[src/rtl/mem_access_unit.sv]
// Data-memory initiator for MIPS byte/half/word loads and stores.
// Sub-word stores use read-modify-write since the memory has no byte enables.
module mem_access_unit #(
  parameter int ADDR_W = 12
) (
  input  logic              clk,
  input  logic              rst,
  input  logic              req_valid,
  output logic              req_ready,
  input  logic              req_write,
  input  logic [1:0]        req_size,
  input  logic              req_signed,
  input  logic [31:0]       req_addr,
  input  logic [31:0]       req_wdata,
  output logic              resp_done,
  output logic              resp_err,
  output logic [31:0]       resp_rdata,
  output logic [ADDR_W-1:0] mem_pos,
  output logic [31:0]       mem_data,
  output logic              mem_wr,
  input  logic [31:0]       mem_rdata
);

  typedef enum logic [1:0] {IDLE, ACCESS, MERGE_WR, DONE} state_t;

  state_t            state, state_nxt;
  logic [ADDR_W-1:0] addr_q, mem_pos_q;
  logic [31:0]       wdata_q, mem_data_q, rdata_q;
  logic              write_q, signed_q, err_q;
  logic [1:0]        size_q;
  logic              accept, req_err;
  logic [7:0]        ld_byte;
  logic [15:0]       ld_half;
  logic [31:0]       ld_val, st_merged;
  logic              unused_addr_hi;

  assign unused_addr_hi = ^req_addr[31:ADDR_W];
  assign accept         = (state == IDLE) && req_valid;

  always_comb begin
    req_err = 1'b0;
    case (req_size)
      2'b01:   req_err = req_addr[0];
      2'b10:   req_err = (req_addr[1:0] != 2'b00);
      2'b11:   req_err = 1'b1;
      default: req_err = 1'b0;
    endcase
  end

  // Lane extraction for loads and lane insertion for sub-word stores
  always_comb begin
    ld_byte = mem_rdata[7:0];
    case (addr_q[1:0])
      2'd1:    ld_byte = mem_rdata[15:8];
      2'd2:    ld_byte = mem_rdata[23:16];
      2'd3:    ld_byte = mem_rdata[31:24];
      default: ld_byte = mem_rdata[7:0];
    endcase
    ld_half = addr_q[1] ? mem_rdata[31:16] : mem_rdata[15:0];
    case (size_q)
      2'b00:   ld_val = {{24{signed_q & ld_byte[7]}}, ld_byte};
      2'b01:   ld_val = {{16{signed_q & ld_half[15]}}, ld_half};
      default: ld_val = mem_rdata;
    endcase

    st_merged = mem_rdata;
    if (size_q == 2'b00) begin
      case (addr_q[1:0])
        2'd1:    st_merged[15:8]  = wdata_q[7:0];
        2'd2:    st_merged[23:16] = wdata_q[7:0];
        2'd3:    st_merged[31:24] = wdata_q[7:0];
        default: st_merged[7:0]   = wdata_q[7:0];
      endcase
    end else if (addr_q[1]) begin
      st_merged[31:16] = wdata_q[15:0];
    end else begin
      st_merged[15:0] = wdata_q[15:0];
    end
  end

  always_ff @(posedge clk or posedge rst) begin
    if (rst) state <= IDLE;
    else     state <= state_nxt;
  end

  always_comb begin
    state_nxt = state;
    req_ready = 1'b0;
    resp_done = 1'b0;
    resp_err  = 1'b0;
    mem_wr    = 1'b0;
    case (state)
      IDLE: begin
        req_ready = 1'b1;
        if (req_valid) state_nxt = req_err ? DONE : ACCESS;
      end
      ACCESS: begin
        if (write_q && size_q != 2'b10) begin
          state_nxt = MERGE_WR;
        end else begin
          mem_wr    = write_q;
          state_nxt = DONE;
        end
      end
      MERGE_WR: begin
        mem_wr    = 1'b1;
        state_nxt = DONE;
      end
      DONE: begin
        resp_done = 1'b1;
        resp_err  = err_q;
        state_nxt = IDLE;
      end
      default: state_nxt = IDLE;
    endcase
  end

  // mem_pos/mem_data only move on a valid accept so an error leaves the bus untouched
  always_ff @(posedge clk or posedge rst) begin
    if (rst) begin
      addr_q     <= '0;
      wdata_q    <= '0;
      write_q    <= 1'b0;
      size_q     <= 2'b00;
      signed_q   <= 1'b0;
      err_q      <= 1'b0;
      mem_pos_q  <= '0;
      mem_data_q <= '0;
      rdata_q    <= '0;
    end else begin
      if (accept) begin
        addr_q   <= req_addr[ADDR_W-1:0];
        wdata_q  <= req_wdata;
        write_q  <= req_write;
        size_q   <= req_size;
        signed_q <= req_signed;
        err_q    <= req_err;
        if (!req_err) begin
          mem_pos_q <= req_addr[ADDR_W-1:0];
          if (req_write && req_size == 2'b10) mem_data_q <= req_wdata;
        end
      end
      if (state == ACCESS) begin
        if (!write_q)              rdata_q    <= ld_val;
        else if (size_q != 2'b10)  mem_data_q <= st_merged;
      end
    end
  end

  assign mem_pos    = mem_pos_q;
  assign mem_data   = mem_data_q;
  assign resp_rdata = rdata_q;

endmodule

[config.mk]
export PLATFORM = asap7
export DESIGN_NAME = mem_access_unit
export DESIGN_NICKNAME = d
export VERILOG_FILES = /design/src/rtl/mem_access_unit.sv
export SDC_FILE = /design/constraint.sdc
export NUM_CORES = 1
export LEC_CHECK = 0
export BUFFER_PORTS_ARGS = -buffer_cell BUFx2_ASAP7_75t_R
export CAP_MARGIN = 25
export CORE_UTILIZATION = 49
export CORNER = BC
export CTS_CLUSTER_SIZE = 12
export DETAILED_ROUTE_END_ITERATION = 10
export PLACE_DENSITY = 0.81
export SLEW_MARGIN = 20
export SYNTH_ARGS = -nofsm -noshare
export SYNTH_HDL_FRONTEND = slang
export SYNTH_SLANG_ARGS = --single-unit
[constraint.sdc]
# times in ps, capacitances in fF
create_clock -name clk -period 210 [get_ports clk]
set_input_delay 21 -clock clk [delete_from_list [all_inputs] [get_ports clk]]
set_output_delay 21 -clock clk [all_outputs]
set_load 3 [all_outputs]
[asap7_excerpts/config.mk]
# Some lines of asap7/config.mk
# A value set with ?= is a default, which the design's own settings replace.
export DONT_USE_CELLS          = *x1p*_ASAP7* *xp*_ASAP7*
export DONT_USE_CELLS          += SDF* ICG*
export IO_PLACER_H             ?= M4
export IO_PLACER_V             ?= M5
export MIN_ROUTING_LAYER       ?= M2
export MIN_CLK_ROUTING_LAYER   ?= M4
export MAX_ROUTING_LAYER       ?= M7
[asap7_excerpts/tech.lef]
# Some lines of asap7/lef/asap7_tech_1x_201209.lef
LAYER M1
  TYPE ROUTING ;
  DIRECTION VERTICAL ;
  PITCH 0.036 ;
  WIDTH 0.018 ;
END M1
LAYER M2
  TYPE ROUTING ;
  DIRECTION HORIZONTAL ;
  WIDTH 0.018 ;
  PITCH 0.045 0.036 ;
END M2
LAYER M3
  TYPE ROUTING ;
  DIRECTION VERTICAL ;
  PITCH 0.036 ;
  WIDTH 0.018 ;
END M3
LAYER M4
  TYPE ROUTING ;
  DIRECTION HORIZONTAL ;
  PITCH 0.048 ;
  WIDTH 0.024 ;
END M4
LAYER M5
  TYPE ROUTING ;
  DIRECTION VERTICAL ;
  PITCH 0.048 ;
  WIDTH 0.024 ;
END M5
LAYER M6
  TYPE ROUTING ;
  DIRECTION HORIZONTAL ;
  PITCH 0.064 ;
  WIDTH 0.032 ;
END M6
LAYER M7
  TYPE ROUTING ;
  DIRECTION VERTICAL ;
  PITCH 0.064 ;
  WIDTH 0.032 ;
  TYPE ROUTING ;
  DIRECTION VERTICAL ;
END M7
# Some lines of asap7/lef/asap7sc7p5t_28_R_1x_220121a.lef
SITE asap7sc7p5t
  CLASS CORE ;
  SIZE 0.054 BY 0.270 ;
END asap7sc7p5t
[asap7_excerpts/setRC.tcl]
# Some lines of asap7/setRC.tcl
# kohm/um and fF/um, for estimates until the routed wires are extracted.
set_layer_rc -layer M2 -resistance 4.62311E-02 -capacitance 1.84542E-01
set_layer_rc -layer M3 -resistance 3.63251E-02 -capacitance 1.53955E-01
set_layer_rc -layer M4 -resistance 2.03083E-02 -capacitance 1.89434E-01
set_layer_rc -layer M5 -resistance 1.93005E-02 -capacitance 1.71593E-01
set_layer_rc -layer M6 -resistance 1.18619E-02 -capacitance 1.76146E-01
set_layer_rc -layer M7 -resistance 1.25311E-02 -capacitance 1.47030E-01
set_wire_rc -signal -resistance 3.23151E-02 -capacitance 1.73323E-01
set_wire_rc -clock -resistance 5.13971E-02 -capacitance 1.44549E-01
[asap7_excerpts/cells.lib]
/* Excerpt of the cell library that the flow read, with its values unchanged. Cells: for some kinds
   of gate, the type with the most instances after synthesis of run 1. Some cells of the worst setup
   path after synthesis of run 1 are included. Some of that path's arcs have their delay table, with
   only the index points near the path's slews and loads. Of an arc's conditions, only those that
   set its delay on the path are kept. The other tables are samples, cut to their first index
   points. All files have the units and conditions of the first. Other cells, attributes and tables
   are omitted. */
/* asap7/lib/NLDM/asap7sc7p5t_INVBUF_RVT_FF_nldm_220122.lib.gz */
library (asap7sc7p5t_INVBUF_RVT_FF_nldm_211120) {
  delay_model : table_lookup;
  capacitive_load_unit (1,ff);
  leakage_power_unit : "1pW";
  time_unit : "1ps";
  voltage_unit : "1V";
  nom_temperature : 0;
  nom_voltage : 0.77;
  operating_conditions (PVT_0P77V_0C) {
    process : 1;
    temperature : 0;
    voltage : 0.77;
  }
  lu_table_template (delay_template_7x7_x1) {
    variable_1 : input_net_transition;
    variable_2 : total_output_net_capacitance;
  }
  cell (BUFx6f_ASAP7_75t_R) {
    area : 0.1458;
    pin (Y) {
      direction : output;
      function : "A";
      max_capacitance : 184.32;
      timing () {
        related_pin : "A";
        timing_sense : positive_unate;
        timing_type : combinational;
        cell_rise (delay_template_7x7_x1) {
          index_1 ("10, 20");
          index_2 ("2.88, 5.76, 11.52");
          values ( \
            "12.7552, 14.4453, 17.3573", \
            "15.2904, 17.0001, 19.9247" \
          );
        }
      }
    }
    pin (A) {
      direction : input;
      capacitance : 1.33316;
    }
  }
  cell (INVx1_ASAP7_75t_R) {
    area : 0.04374;
    leakage_power () {
      value : 32.6162;
    }
    pin (Y) {
      direction : output;
      function : "!A";
      max_capacitance : 46.08;
    }
    pin (A) {
      direction : input;
      capacitance : 0.683716;
    }
  }
}
/* asap7/lib/NLDM/asap7sc7p5t_OA_RVT_FF_nldm_211120.lib.gz */
library (asap7sc7p5t_OA_RVT_FF_nldm_211120) {
  lu_table_template (delay_template_7x7_x1) {
    variable_1 : input_net_transition;
    variable_2 : total_output_net_capacitance;
  }
  cell (OA211x2_ASAP7_75t_R) {
    area : 0.11664;
    pin (Y) {
      direction : output;
      function : "(A1 * B * C) + (A2 * B * C)";
      max_capacitance : 92.16;
      timing () {
        related_pin : "B";
        timing_sense : positive_unate;
        timing_type : combinational;
        when : "(A1 * A2 * C)";
        cell_fall (delay_template_7x7_x1) {
          index_1 ("5, 10, 20");
          index_2 ("1.44, 2.88");
          values ( \
            "25.5709, 28.4498", \
            "27.1545, 30.0301", \
            "30.2822, 33.1619" \
          );
        }
      }
    }
    pin (A1) {
      direction : input;
      capacitance : 0.541166;
    }
    pin (A2) {
      direction : input;
      capacitance : 0.570419;
    }
    pin (B) {
      direction : input;
      capacitance : 0.437017;
    }
    pin (C) {
      direction : input;
      capacitance : 0.447261;
    }
  }
  cell (OA21x2_ASAP7_75t_R) {
    area : 0.10206;
    leakage_power () {
      value : 118.393;
    }
    pin (Y) {
      direction : output;
      function : "(A1 * B) + (A2 * B)";
      max_capacitance : 92.16;
    }
    pin (A1) {
      direction : input;
      capacitance : 0.618357;
    }
    pin (A2) {
      direction : input;
      capacitance : 0.64849;
    }
    pin (B) {
      direction : input;
      capacitance : 0.636321;
    }
  }
}
/* asap7/lib/NLDM/asap7sc7p5t_SIMPLE_RVT_FF_nldm_211120.lib.gz */
library (asap7sc7p5t_SIMPLE_RVT_FF_nldm_250407) {
  lu_table_template (delay_template_7x7) {
    variable_1 : input_net_transition;
    variable_2 : total_output_net_capacitance;
  }
  cell (NAND2x1_ASAP7_75t_R) {
    area : 0.08748;
    cell_leakage_power : 73.0228;
    leakage_power () {
      value : 73.0228;
    }
    pin (Y) {
      direction : output;
      function : "(!A) + (!B)";
      max_capacitance : 46.08;
      timing () {
        related_pin : "B";
        timing_sense : negative_unate;
        timing_type : combinational;
        cell_fall (delay_template_7x7) {
          index_1 ("20, 40");
          index_2 ("0.72, 1.44, 2.88");
          values ( \
            "7.52647, 9.95867, 13.8238", \
            "9.01385, 12.2779, 17.3905" \
          );
        }
      }
    }
    pin (A) {
      direction : input;
      capacitance : 1.07898;
    }
    pin (B) {
      direction : input;
      capacitance : 1.08055;
    }
  }
}
/* asap7/lib/NLDM/asap7sc7p5t_SEQ_RVT_FF_nldm_220123.lib */
library (asap7sc7p5t_SEQ_RVT_FF_nldm_220123) {
  lu_table_template (delay_template_7x7) {
    variable_1 : input_net_transition;
    variable_2 : total_output_net_capacitance;
  }
  power_lut_template (passive_power_template_7x1) {
    variable_1 : input_transition_time;
  }
  cell (DFFASRHQNx1_ASAP7_75t_R) {
    area : 0.37908;
    leakage_power () {
      value : 190.671;
    }
    pin (QN) {
      direction : output;
      function : "IQN";
      max_capacitance : 46.08;
      timing () {
        related_pin : "CLK";
        timing_sense : non_unate;
        timing_type : rising_edge;
        cell_rise (delay_template_7x7) {
          index_1 ("5, 10");
          index_2 ("0.72, 1.44");
          values ( \
            "36.9439, 40.4758", \
            "38.459, 42.001" \
          );
        }
      }
    }
    pin (CLK) {
      direction : input;
      capacitance : 0.503152;
      internal_power () {
        when : "(!D * !RESETN * !SETN * !QN)";
        rise_power (passive_power_template_7x1) {
          index_1 ("5, 10");
          values ( \
            "0.3345, 0.32966" \
          );
        }
      }
    }
    pin (D) {
      direction : input;
      capacitance : 0.623429;
    }
    pin (RESETN) {
      direction : input;
      capacitance : 0.802909;
    }
    pin (SETN) {
      direction : input;
      capacitance : 1.16446;
    }
    ff (IQN,IQNN) {
      clear : "!SETN";
      clocked_on : "CLK";
      next_state : "!D";
      preset : "!RESETN";
    }
  }
}
The excerpt's cells in the synthesized netlist of run 1.
Instances and area: DFFASRHQNx1 (count 101, area of all instances 38.287 um2); INVx1 (count 95, area of all instances 4.155 um2); NAND2x1 (count 65, area of all instances 5.686 um2); OA21x2 (count 59, area of all instances 6.022 um2); OA211x2 (count 41, area of all instances 4.782 um2); BUFx6f (count 4, area of all instances 0.583 um2); other types (26) (count 273, area of all instances 26.419 um2); all cells (count 638, area of all instances 85.935 um2).

Worst setup path after synthesis of run 1, arc by arc. No wires, ideal clock.

Path type: register to register. Clock arrival at the launching flip-flop: 0.0 ps.

Arc by arc: DFFASRHQNx1 (timing arc CLK->QN, transitions rise->rise, slew at the input 0.0 ps, fanout 1, load capacitance 1.33 fF, arc delay 38.4 ps, output arrival 38.4 ps); BUFx6f (timing arc A->Y, transitions rise->rise, slew at the input 17.7 ps, fanout 10, load capacitance 9.51 fF, arc delay 18.3 ps, output arrival 56.7 ps); AND3x1 (timing arc A->Y, transitions rise->rise, slew at the input 13.1 ps, fanout 4, load capacitance 3.77 fF, arc delay 27.6 ps, output arrival 84.4 ps); AND5x2 (timing arc D->Y, transitions rise->rise, slew at the input 26.5 ps, fanout 7, load capacitance 4.27 fF, arc delay 36.7 ps, output arrival 121.1 ps); BUFx3 (timing arc A->Y, transitions rise->rise, slew at the input 20.5 ps, fanout 10, load capacitance 10.79 fF, arc delay 25.1 ps, output arrival 146.2 ps); NAND2x1 (timing arc B->Y, transitions rise->fall, slew at the input 24.7 ps, fanout 1, load capacitance 0.43 fF, arc delay 6.8 ps, output arrival 153.0 ps); OA211x2 (timing arc B->Y, transitions fall->fall, slew at the input 8.8 ps, fanout 1, load capacitance 1.10 fF, arc delay 26.1 ps, output arrival 179.1 ps); NOR2x1 (timing arc B->Y, transitions fall->rise, slew at the input 10.4 ps, fanout 1, load capacitance 0.62 fF, arc delay 7.1 ps, output arrival 186.2 ps).

Arrival: 186.2 ps. Required time: 195.2 ps. Slack: 8.9 ps.

==> results.cfg, run 1 <==
[finish]
final_nets = 1086
area_delta_synth_final_pct = 31.5
fillers = 920
multi_input_area_sq_um = 39.8
num_antenna_cells = 0
final_layout_size_suffix_gt1_share_pct = 47.2
ff_latch_area_sq_um = 38.3
instances_no_fill = 1084
fin_area_sq_um = 113

[critical_path]
arrival_ps = 249
crit_path_start = size_q[1]$_DFFE_PP0P_
critical_path_required_ps = 256
crit_fanout = 16
worst_setup_path_start_kind = flop
critPathBufInv = 2
cp_cell_sequence = BUFx3, AND2x4, AND2x4, AOI22x1, AOI211x1, BUFx3, OR3x1
reg2reg_from = size_q[1]$_DFFE_PP0P_
critPathTopFamily = simple AND/OR/NAND/NOR gates
worstSetupEndpointType = flop
crit_type = flop to flop
crit_path_top_delay_cell = DFFASRHQNx1
slowest_delay_ps = 54

[synthesis]
yosysTopAreaCell = DFFASRHQNx1
syn_inst = 638
yosysUniqueCellTypes = 32
yosys_register_bits = 101
synth_area_leaders = DFFASRHQNx1 (45%), OA21x2 (7.0%), NAND2x1 (6.6%), OA211x2 (5.6%), AO21x1 (5.4%)
netlist_area_sq_um = 85.9
async_flop_share_pct = 100
yosysTopAreaCellShare_pct = 44.6
ys_seq_area_share_pct = 44.6
syn_avg_cell_area_sq_um = 0.135
yosysWarnings = 1
synth_ff_type = DFFASRHQNx1

[power]
p_int_mw = 2.79
switching_share_pct = 39.6
power_density_nw_per_um2 = 40900
p_comb_share_pct = 57.9
p_leak_nw = 60.7
pwr-share-clk_pct = 10.0
power_frac_seq_pct = 32.1
peakVddDrop_v = 0.00940
p_switching_mw = 1.83

[detailed_routing]
drc = 0
vias_per_cell = 6.67
wl_per_cell_um = 1.96
wirelength_um = 2130
vias = 7225
ant_nets = 0
dr.first_iter.drc_count = 221
first_pass_iters = 4

[cts]
cts.sinks = 101
clock-root-buffer = BUFx4
clock_latency_ps = 49
htreeDepth = 3
clk_pin_slew_ps = 22
cts_tree = done
numCtsBuffers = 9
cts_buffer_depth = 2

[placed_design]
place_congestion = 0.579
portBuffers = 162
dp_hpwl_um = 1600
placed_cells = 984
place_area_sq_um = 105

[sta]
slew_violations = 0
finalSetupViolCount = 0
fin_skew_ps = 3.02
timing_hold_violations_final = 0
slew_headroom_pct = 72.7
tns_ps = 0
rsz0062_at_grt = false
fin_crit_ps = 204
tightest_slew_ps = 87.2
whs_ps = 1.02
clock.fmax_mhz = 4910
fin_crit_sh_pct = 97.0

[global_route]
grt_max_degree = 46
grt_pass1_vias = 6780
overflow = 0
grt_usage_pct = 11.3
grt_pass1_wl_um = 3330

[floorplan]
io_pins = 183
core-area_sq_um = 171
fp.dieH_um = 15.2
die_area_sq_um = 232
initial_core_util_pct = 50.3
rows = 48
dieWidth_um = 15.2

[hold_path]
hold_class = input pin to flop
hold_start = mem_rdata[28]

[run]
maxCapViolCount = 0

[outcome]
status = completed
power groups by stage:
| stage | Clock, mW | Combinational (mW) | Sequential (mW) |
|---|---|---|---|
| 6_report | 0.463 | 2.67 | 1.48 |
| 4_1_cts | 0.467 | 2.65 | 1.48 |
| 3_3_place_gp | 0 | 2.56 | 1.50 |
| 5_1_grt | 0.485 | 2.78 | 1.50 |
| 2_1_floorplan | 0 | 2.05 | 1.47 |
| 3_5_place_dp | 0 | 2.58 | 1.51 |
worst paths after layout:
| path | endpoint | slack [ps] | depth (start not counted) |
|---|---|---|---|
| setup / recovery | resp_rdata[16]$_DFFE_PP0P_ | 6 | 7 |
| hold / removal | resp_rdata[28]$_DFFE_PP0P_ | 1 | 3 |
| setup reg to reg | resp_rdata[16]$_DFFE_PP0P_ | 6 | 7 |
| hold reg to reg | resp_rdata[15]$_DFFE_PP0P_ | 39 | 1 |
| max in group asynchronous | resp_rdata[26]$_DFFE_PP0P_ | 138 | 5 |
| min in group asynchronous | mem_data[1]$_DFF_PP0_ | 11 | 4 |
cell type report:
type / instances / share of cell area (%)
clock buffers: 14 / 1.64
clock inverters: 2 / 0.129
inverters: 96 / 3.78
multi-input cells: 397 / 35.3
flip-flops and latches: 101 / 33.9
well taps: 96 / 2.48
tie cells: 101 / 3.91
repair buffers: 277 / 18.9
metal layers:
metal  up-vias  GRT usage [%]  wire, um
M3         553           22.5      1030
M7           -              0         0
M1        2722              -         -
M6           0              0         0
M2        3849           25.6       702
M5           0           4.24       108
M4         101           3.14       287
logic make-up after synthesis:
family,after synthesis,share of synthesized area (%)
AO/OA/AOI/OAI,195,25.1
buffers and inverters,139,9.03
other,1,0.0509
AND/OR/NAND/NOR,202,21.3
flip-flops,101,44.6
worst reg2reg max path, stage delays in order, from the launching register on:
cell	delay, ps
DFFASRHQNx1	54
BUFx3	20
AND2x4	19
AND2x4	22
AOI22x1	16
AOI211x1	18
BUFx3	26
OR3x1	26
state kept, by name (all words and copies together) (netlist names):
register	cells
addr_q	2
err_q	1
mem_data	32
mem_pos	12
resp_rdata	32
signed_q	1
size_q	2
state	2
wdata_q	16
write_q	1
cells in the mapped netlist, types with 2 or more instances:
master / instances
DFFASRHQNx1: 101
OAI21x1: 2
NAND2x1: 65
AND2x4: 2
INVx1: 95
AND3x1: 21
AOI21x1: 4
BUFx2: 33
OAI22x1: 2
BUFx3: 5
AND2x2: 43
AO222x2: 6
AOI22x1: 18
NOR2x1: 19
OA21x2: 59
OA22x2: 2
BUFx6f: 4
AO221x1: 6
AO21x1: 53
OA211x2: 41
OR3x1: 35
OR2x2: 12
through the flow:
step                setup WS [ps]  utilization (%)  power, mW
finish                       6.35             66.2       4.62
global route                0.575             66.2       4.77
CTS                         0.925             65.9       4.59
detailed placement           7.34             61.3       4.09
global placement             9.28             61.3       4.06
floorplan                    3.50                -       3.53
cell usage in the layout, fill, tap and decap left out, types with 18 or more instances in the layout:
cell	synthesis	routed
AND3x1	21	21
OA211x2	41	41
BUFx3	5	27
AOI22x1	18	18
DFFASRHQNx1	101	101
NAND2x1	65	65
INVx1	95	91
BUFx2	33	239
NOR2x1	19	19
AO21x1	53	53
OA21x2	59	59
OR3x1	35	35
AND2x2	43	43
TIEHIx1	1	101
repair_timing:
item                                   in CTS  in global routing
setup endpoints to repair                   1                 18
endpoints found under the hold margin      85                  2
resized for setup                           2                  3
pin swaps                                   0                  1
setup buffers                               3                  3
hold buffers                               76                  2
Note: power is estimated with default switching activity, not from simulation.
==> run 2, diff against run 1 <==
--- a/config.mk
+++ b/config.mk
@@ -5,13 +5,15 @@
 export SDC_FILE = /design/constraint.sdc
 export NUM_CORES = 1
 export LEC_CHECK = 0
+export ABC_AREA = 1
 export BUFFER_PORTS_ARGS = -buffer_cell BUFx2_ASAP7_75t_R
 export CAP_MARGIN = 25
+export CORE_MARGIN = 2
 export CORE_UTILIZATION = 49
 export CORNER = BC
 export CTS_CLUSTER_SIZE = 12
 export DETAILED_ROUTE_END_ITERATION = 10
-export PLACE_DENSITY = 0.81
+export PLACE_DENSITY = 0.79
 export SLEW_MARGIN = 20
 export SYNTH_ARGS = -nofsm -noshare
 export SYNTH_HDL_FRONTEND = slang
==> results.cfg, run 2 <==
[outcome]
status = completed

[placed_design]
place_congestion = 0.591
dpl_worst_slack_ps = 1.74
dp_hpwl_um = 2170
portBuffers = 162
placed_cells = 1250

[detailed_routing]
dr.first_iter.drc_count = 199
first_pass_iters = 6
wirelength_um = 2880
vias = 9065
wl_per_cell_um = 2.05
vias_per_cell = 6.47
ant_nets = 0
drc = 0

[sta]
clock.fmax_mhz = 4820
slew_headroom_pct = 61.3
fin_crit_sh_pct = 98.9
fin_skew_ps = 3.80
finalSetupViolCount = 0
tightest_slew_ps = 124
fin_crit_ps = 208
slew_violations = 0
timing_hold_violations_final = 0
setup_slack_ps = 2.34

[critical_path]
arrival_ps = 246
critical_path_required_ps = 248
crit_fanout = 38
reg2reg_from = addr_q[1]$_DFFE_PP0P_
crit_path_start = addr_q[1]$_DFFE_PP0P_
slowest_delay_ps = 51
cpMostUsedCell = NAND2x1
crit_path_top_delay_cell = DFFASRHQNx1
worst_setup_path_start_kind = flop
cp_cell_sequence = BUFx10, NAND2x1, NAND2x1, NAND2x1, NAND2x1, OAI21x1, BUFx6f, AOI21x1
worstSetupEndpointType = flop
crit_type = flop to flop

[global_route]
grt_max_degree = 46
grt_usage_pct = 9.47
grt_pass1_wl_um = 4490
overflow = 0
grt_pass1_vias = 8480

[synthesis]
yosys-top-cells-count = NOR2x1 (191), INVx1 (127), AOI21x1 (113)
async_flop_share_pct = 100
synth_ff_type = DFFASRHQNx1
yosysTopAreaCellShare_pct = 34.3
syn_avg_cell_area_sq_um = 0.124
yosysUniqueCellTypes = 27
yosysTopAreaCell = DFFASRHQNx1
ys_seq_area_share_pct = 34.3
syn_inst = 900
yosys_register_bits = 101
yosysWarnings = 1
netlist_area_sq_um = 112
synth_area_leaders = DFFASRHQNx1 (34%), NOR2x1 (15%), AOI21x1 (12%), AO21x1 (7.1%), OAI21x1 (5.9%)
yosysMostFrequentCell = NOR2x1

[power]
peakVddDrop_v = 0.0151
power_density_nw_per_um2 = 41200
p_leak_nw = 71.6

[hold_path]
hold_class = input pin to flop
hold_start = mem_rdata[31]

[cts]
numCtsBuffers = 9
cts_buffer_depth = 2
htreeDepth = 3
clk_pin_slew_ps = 25
cts_tree = done
clock_latency_ps = 51
clock-root-buffer = BUFx4
cts.sinks = 101

[finish]
layout_common_cells = BUFx2 (288), NOR2x1 (189), INVx1 (125), AOI21x1 (113)
final_nets = 1389
num_antenna_cells = 0
final_common_cell = BUFx2
instances_no_fill = 1401
final_layout_size_suffix_gt1_share_pct = 32.5
area_delta_synth_final_pct = 28.8

[floorplan]
dieWidth_um = 19.1
fp.dieH_um = 19.1
rows = 55
core-area_sq_um = 223
io_pins = 183
initial_core_util_pct = 50.1
die_area_sq_um = 364

[run]
maxCapViolCount = 0
-- run 2: changes by cell type after synthesis, sizes merged, moves of 16 or more --
cell / previous run / this run
AO21: 53 / 91
AOI21: 4 / 113
AND2: 45 / 18
OA211: 41 / 0
AOI22: 18 / 2
BUF: 43 / 63
OA21: 59 / 10
AND3: 22 / 4
NOR2: 19 / 191
NOR3: 0 / 24
INV: 96 / 133
OAI21: 2 / 56
OR3: 35 / 1
-- run 2: layout make-up --
class                      count  area, sq um
tap                          110         3.21
tie                          101         4.42
clock inverter                 7         1.41
multi-input combinational    602         62.6
inverter                     133         5.99
fill                        1162         79.2
timing repair buffer         338         26.8
clock buffer                   9        0.919
sequential                   101         38.3
-- run 2: path summary, 6_finish.rpt --
| check | slack, ps | end | depth (start not counted) |
|---|---|---|---|
| min reg2reg | 39 | resp_rdata[7]$_DFFE_PP0P_ | 1 |
| min in group asynchronous | 3 | mem_data[6]$_DFF_PP0_ | 4 |
| max | 2 | resp_rdata[17]$_DFFE_PP0P_ | 8 |
| max reg2reg | 2 | resp_rdata[17]$_DFFE_PP0P_ | 8 |
| min | 0.9 | resp_rdata[31]$_DFFE_PP0P_ | 4 |
| max in group asynchronous | 143 | resp_rdata[10]$_DFFE_PP0P_ | 5 |
-- run 2: layer usage --
| metal | track usage [%] | share of wire [%] | vias to the layer above | routed length, um |
|---|---|---|---|---|
| M4 | 3.54 | 11 | 97 | 322 |
| M5 | 2.23 | 3.4 | 0 | 99 |
| M2 | 20.4 | 35 | 4903 | 1010 |
| M1 | - | - | 3497 | - |
| M3 | 19.7 | 50 | 568 | 1450 |
| M6 | 0 | 0 | 0 | 0 |
| M7 | 0 | 0 | - | 0 |
-- run 2: logic make-up (layout without fill, tap and decap cells) --
| group | after synthesis | in the layout | synth area share, % |
|---|---|---|---|
| other | 1 | 101 | 0.0392 |
| AO/OA/AOI/OAI | 275 | 275 | 26.4 |
| flip-flops | 101 | 101 | 34.3 |
| AND/OR/NAND/NOR | 327 | 327 | 29.5 |
| buffers and inverters | 196 | 487 | 9.77 |
-- run 2: stage by stage --
| step | utilization (%) | hold WS (ps) | cell area (sq um) | power (mW) | TNS [ps] |
|---|---|---|---|---|---|
| 2_1_floorplan | - | 23.9 | 116 | 4.63 | 0 |
| 3_3_place_gp | 58.7 | 35.7 | 131 | 5.31 | 0 |
| 3_5_place_dp | 58.7 | 35.9 | 131 | 5.35 | 0 |
| 4_1_cts | 64.0 | 0.0556 | 143 | 5.86 | 0 |
| 5_1_grt | 64.5 | 0.0643 | 144 | 6.14 | -0.162 |
| 6_report | 64.5 | 0.903 | 144 | 5.92 | 0 |
-- run 2: power by group --
group / internal [mW] / switching [mW] / total (mW) / leakage, nW
registers: 1.27 / 0.262 / 1.53 / 11.9
clock network: 0.136 / 0.293 / 0.428 / 1.31
logic: 1.56 / 2.40 / 3.96 / 58.4
total: 2.96 / 2.96 / 5.92 / 71.6
-- run 2: critical path, delay by kind of cell, from the launching register on --
kind | cells | cell delay, ps
AO/OA/AOI/OAI | 2 | 24
AND/OR/NAND/NOR | 4 | 53
buffers and inverters | 2 | 48
flip-flops | 1 | 51
-- run 2: timing repair --
item | CTS | global route
setup endpoints to repair | 2 | 32
setup buffers | 5 | 3
resized for setup | 2 | 12
pin swaps | 0 | 1
hold buffers | 123 | 4
gates cloned | 0 | 0
hold endpoints to repair | 111 | 4
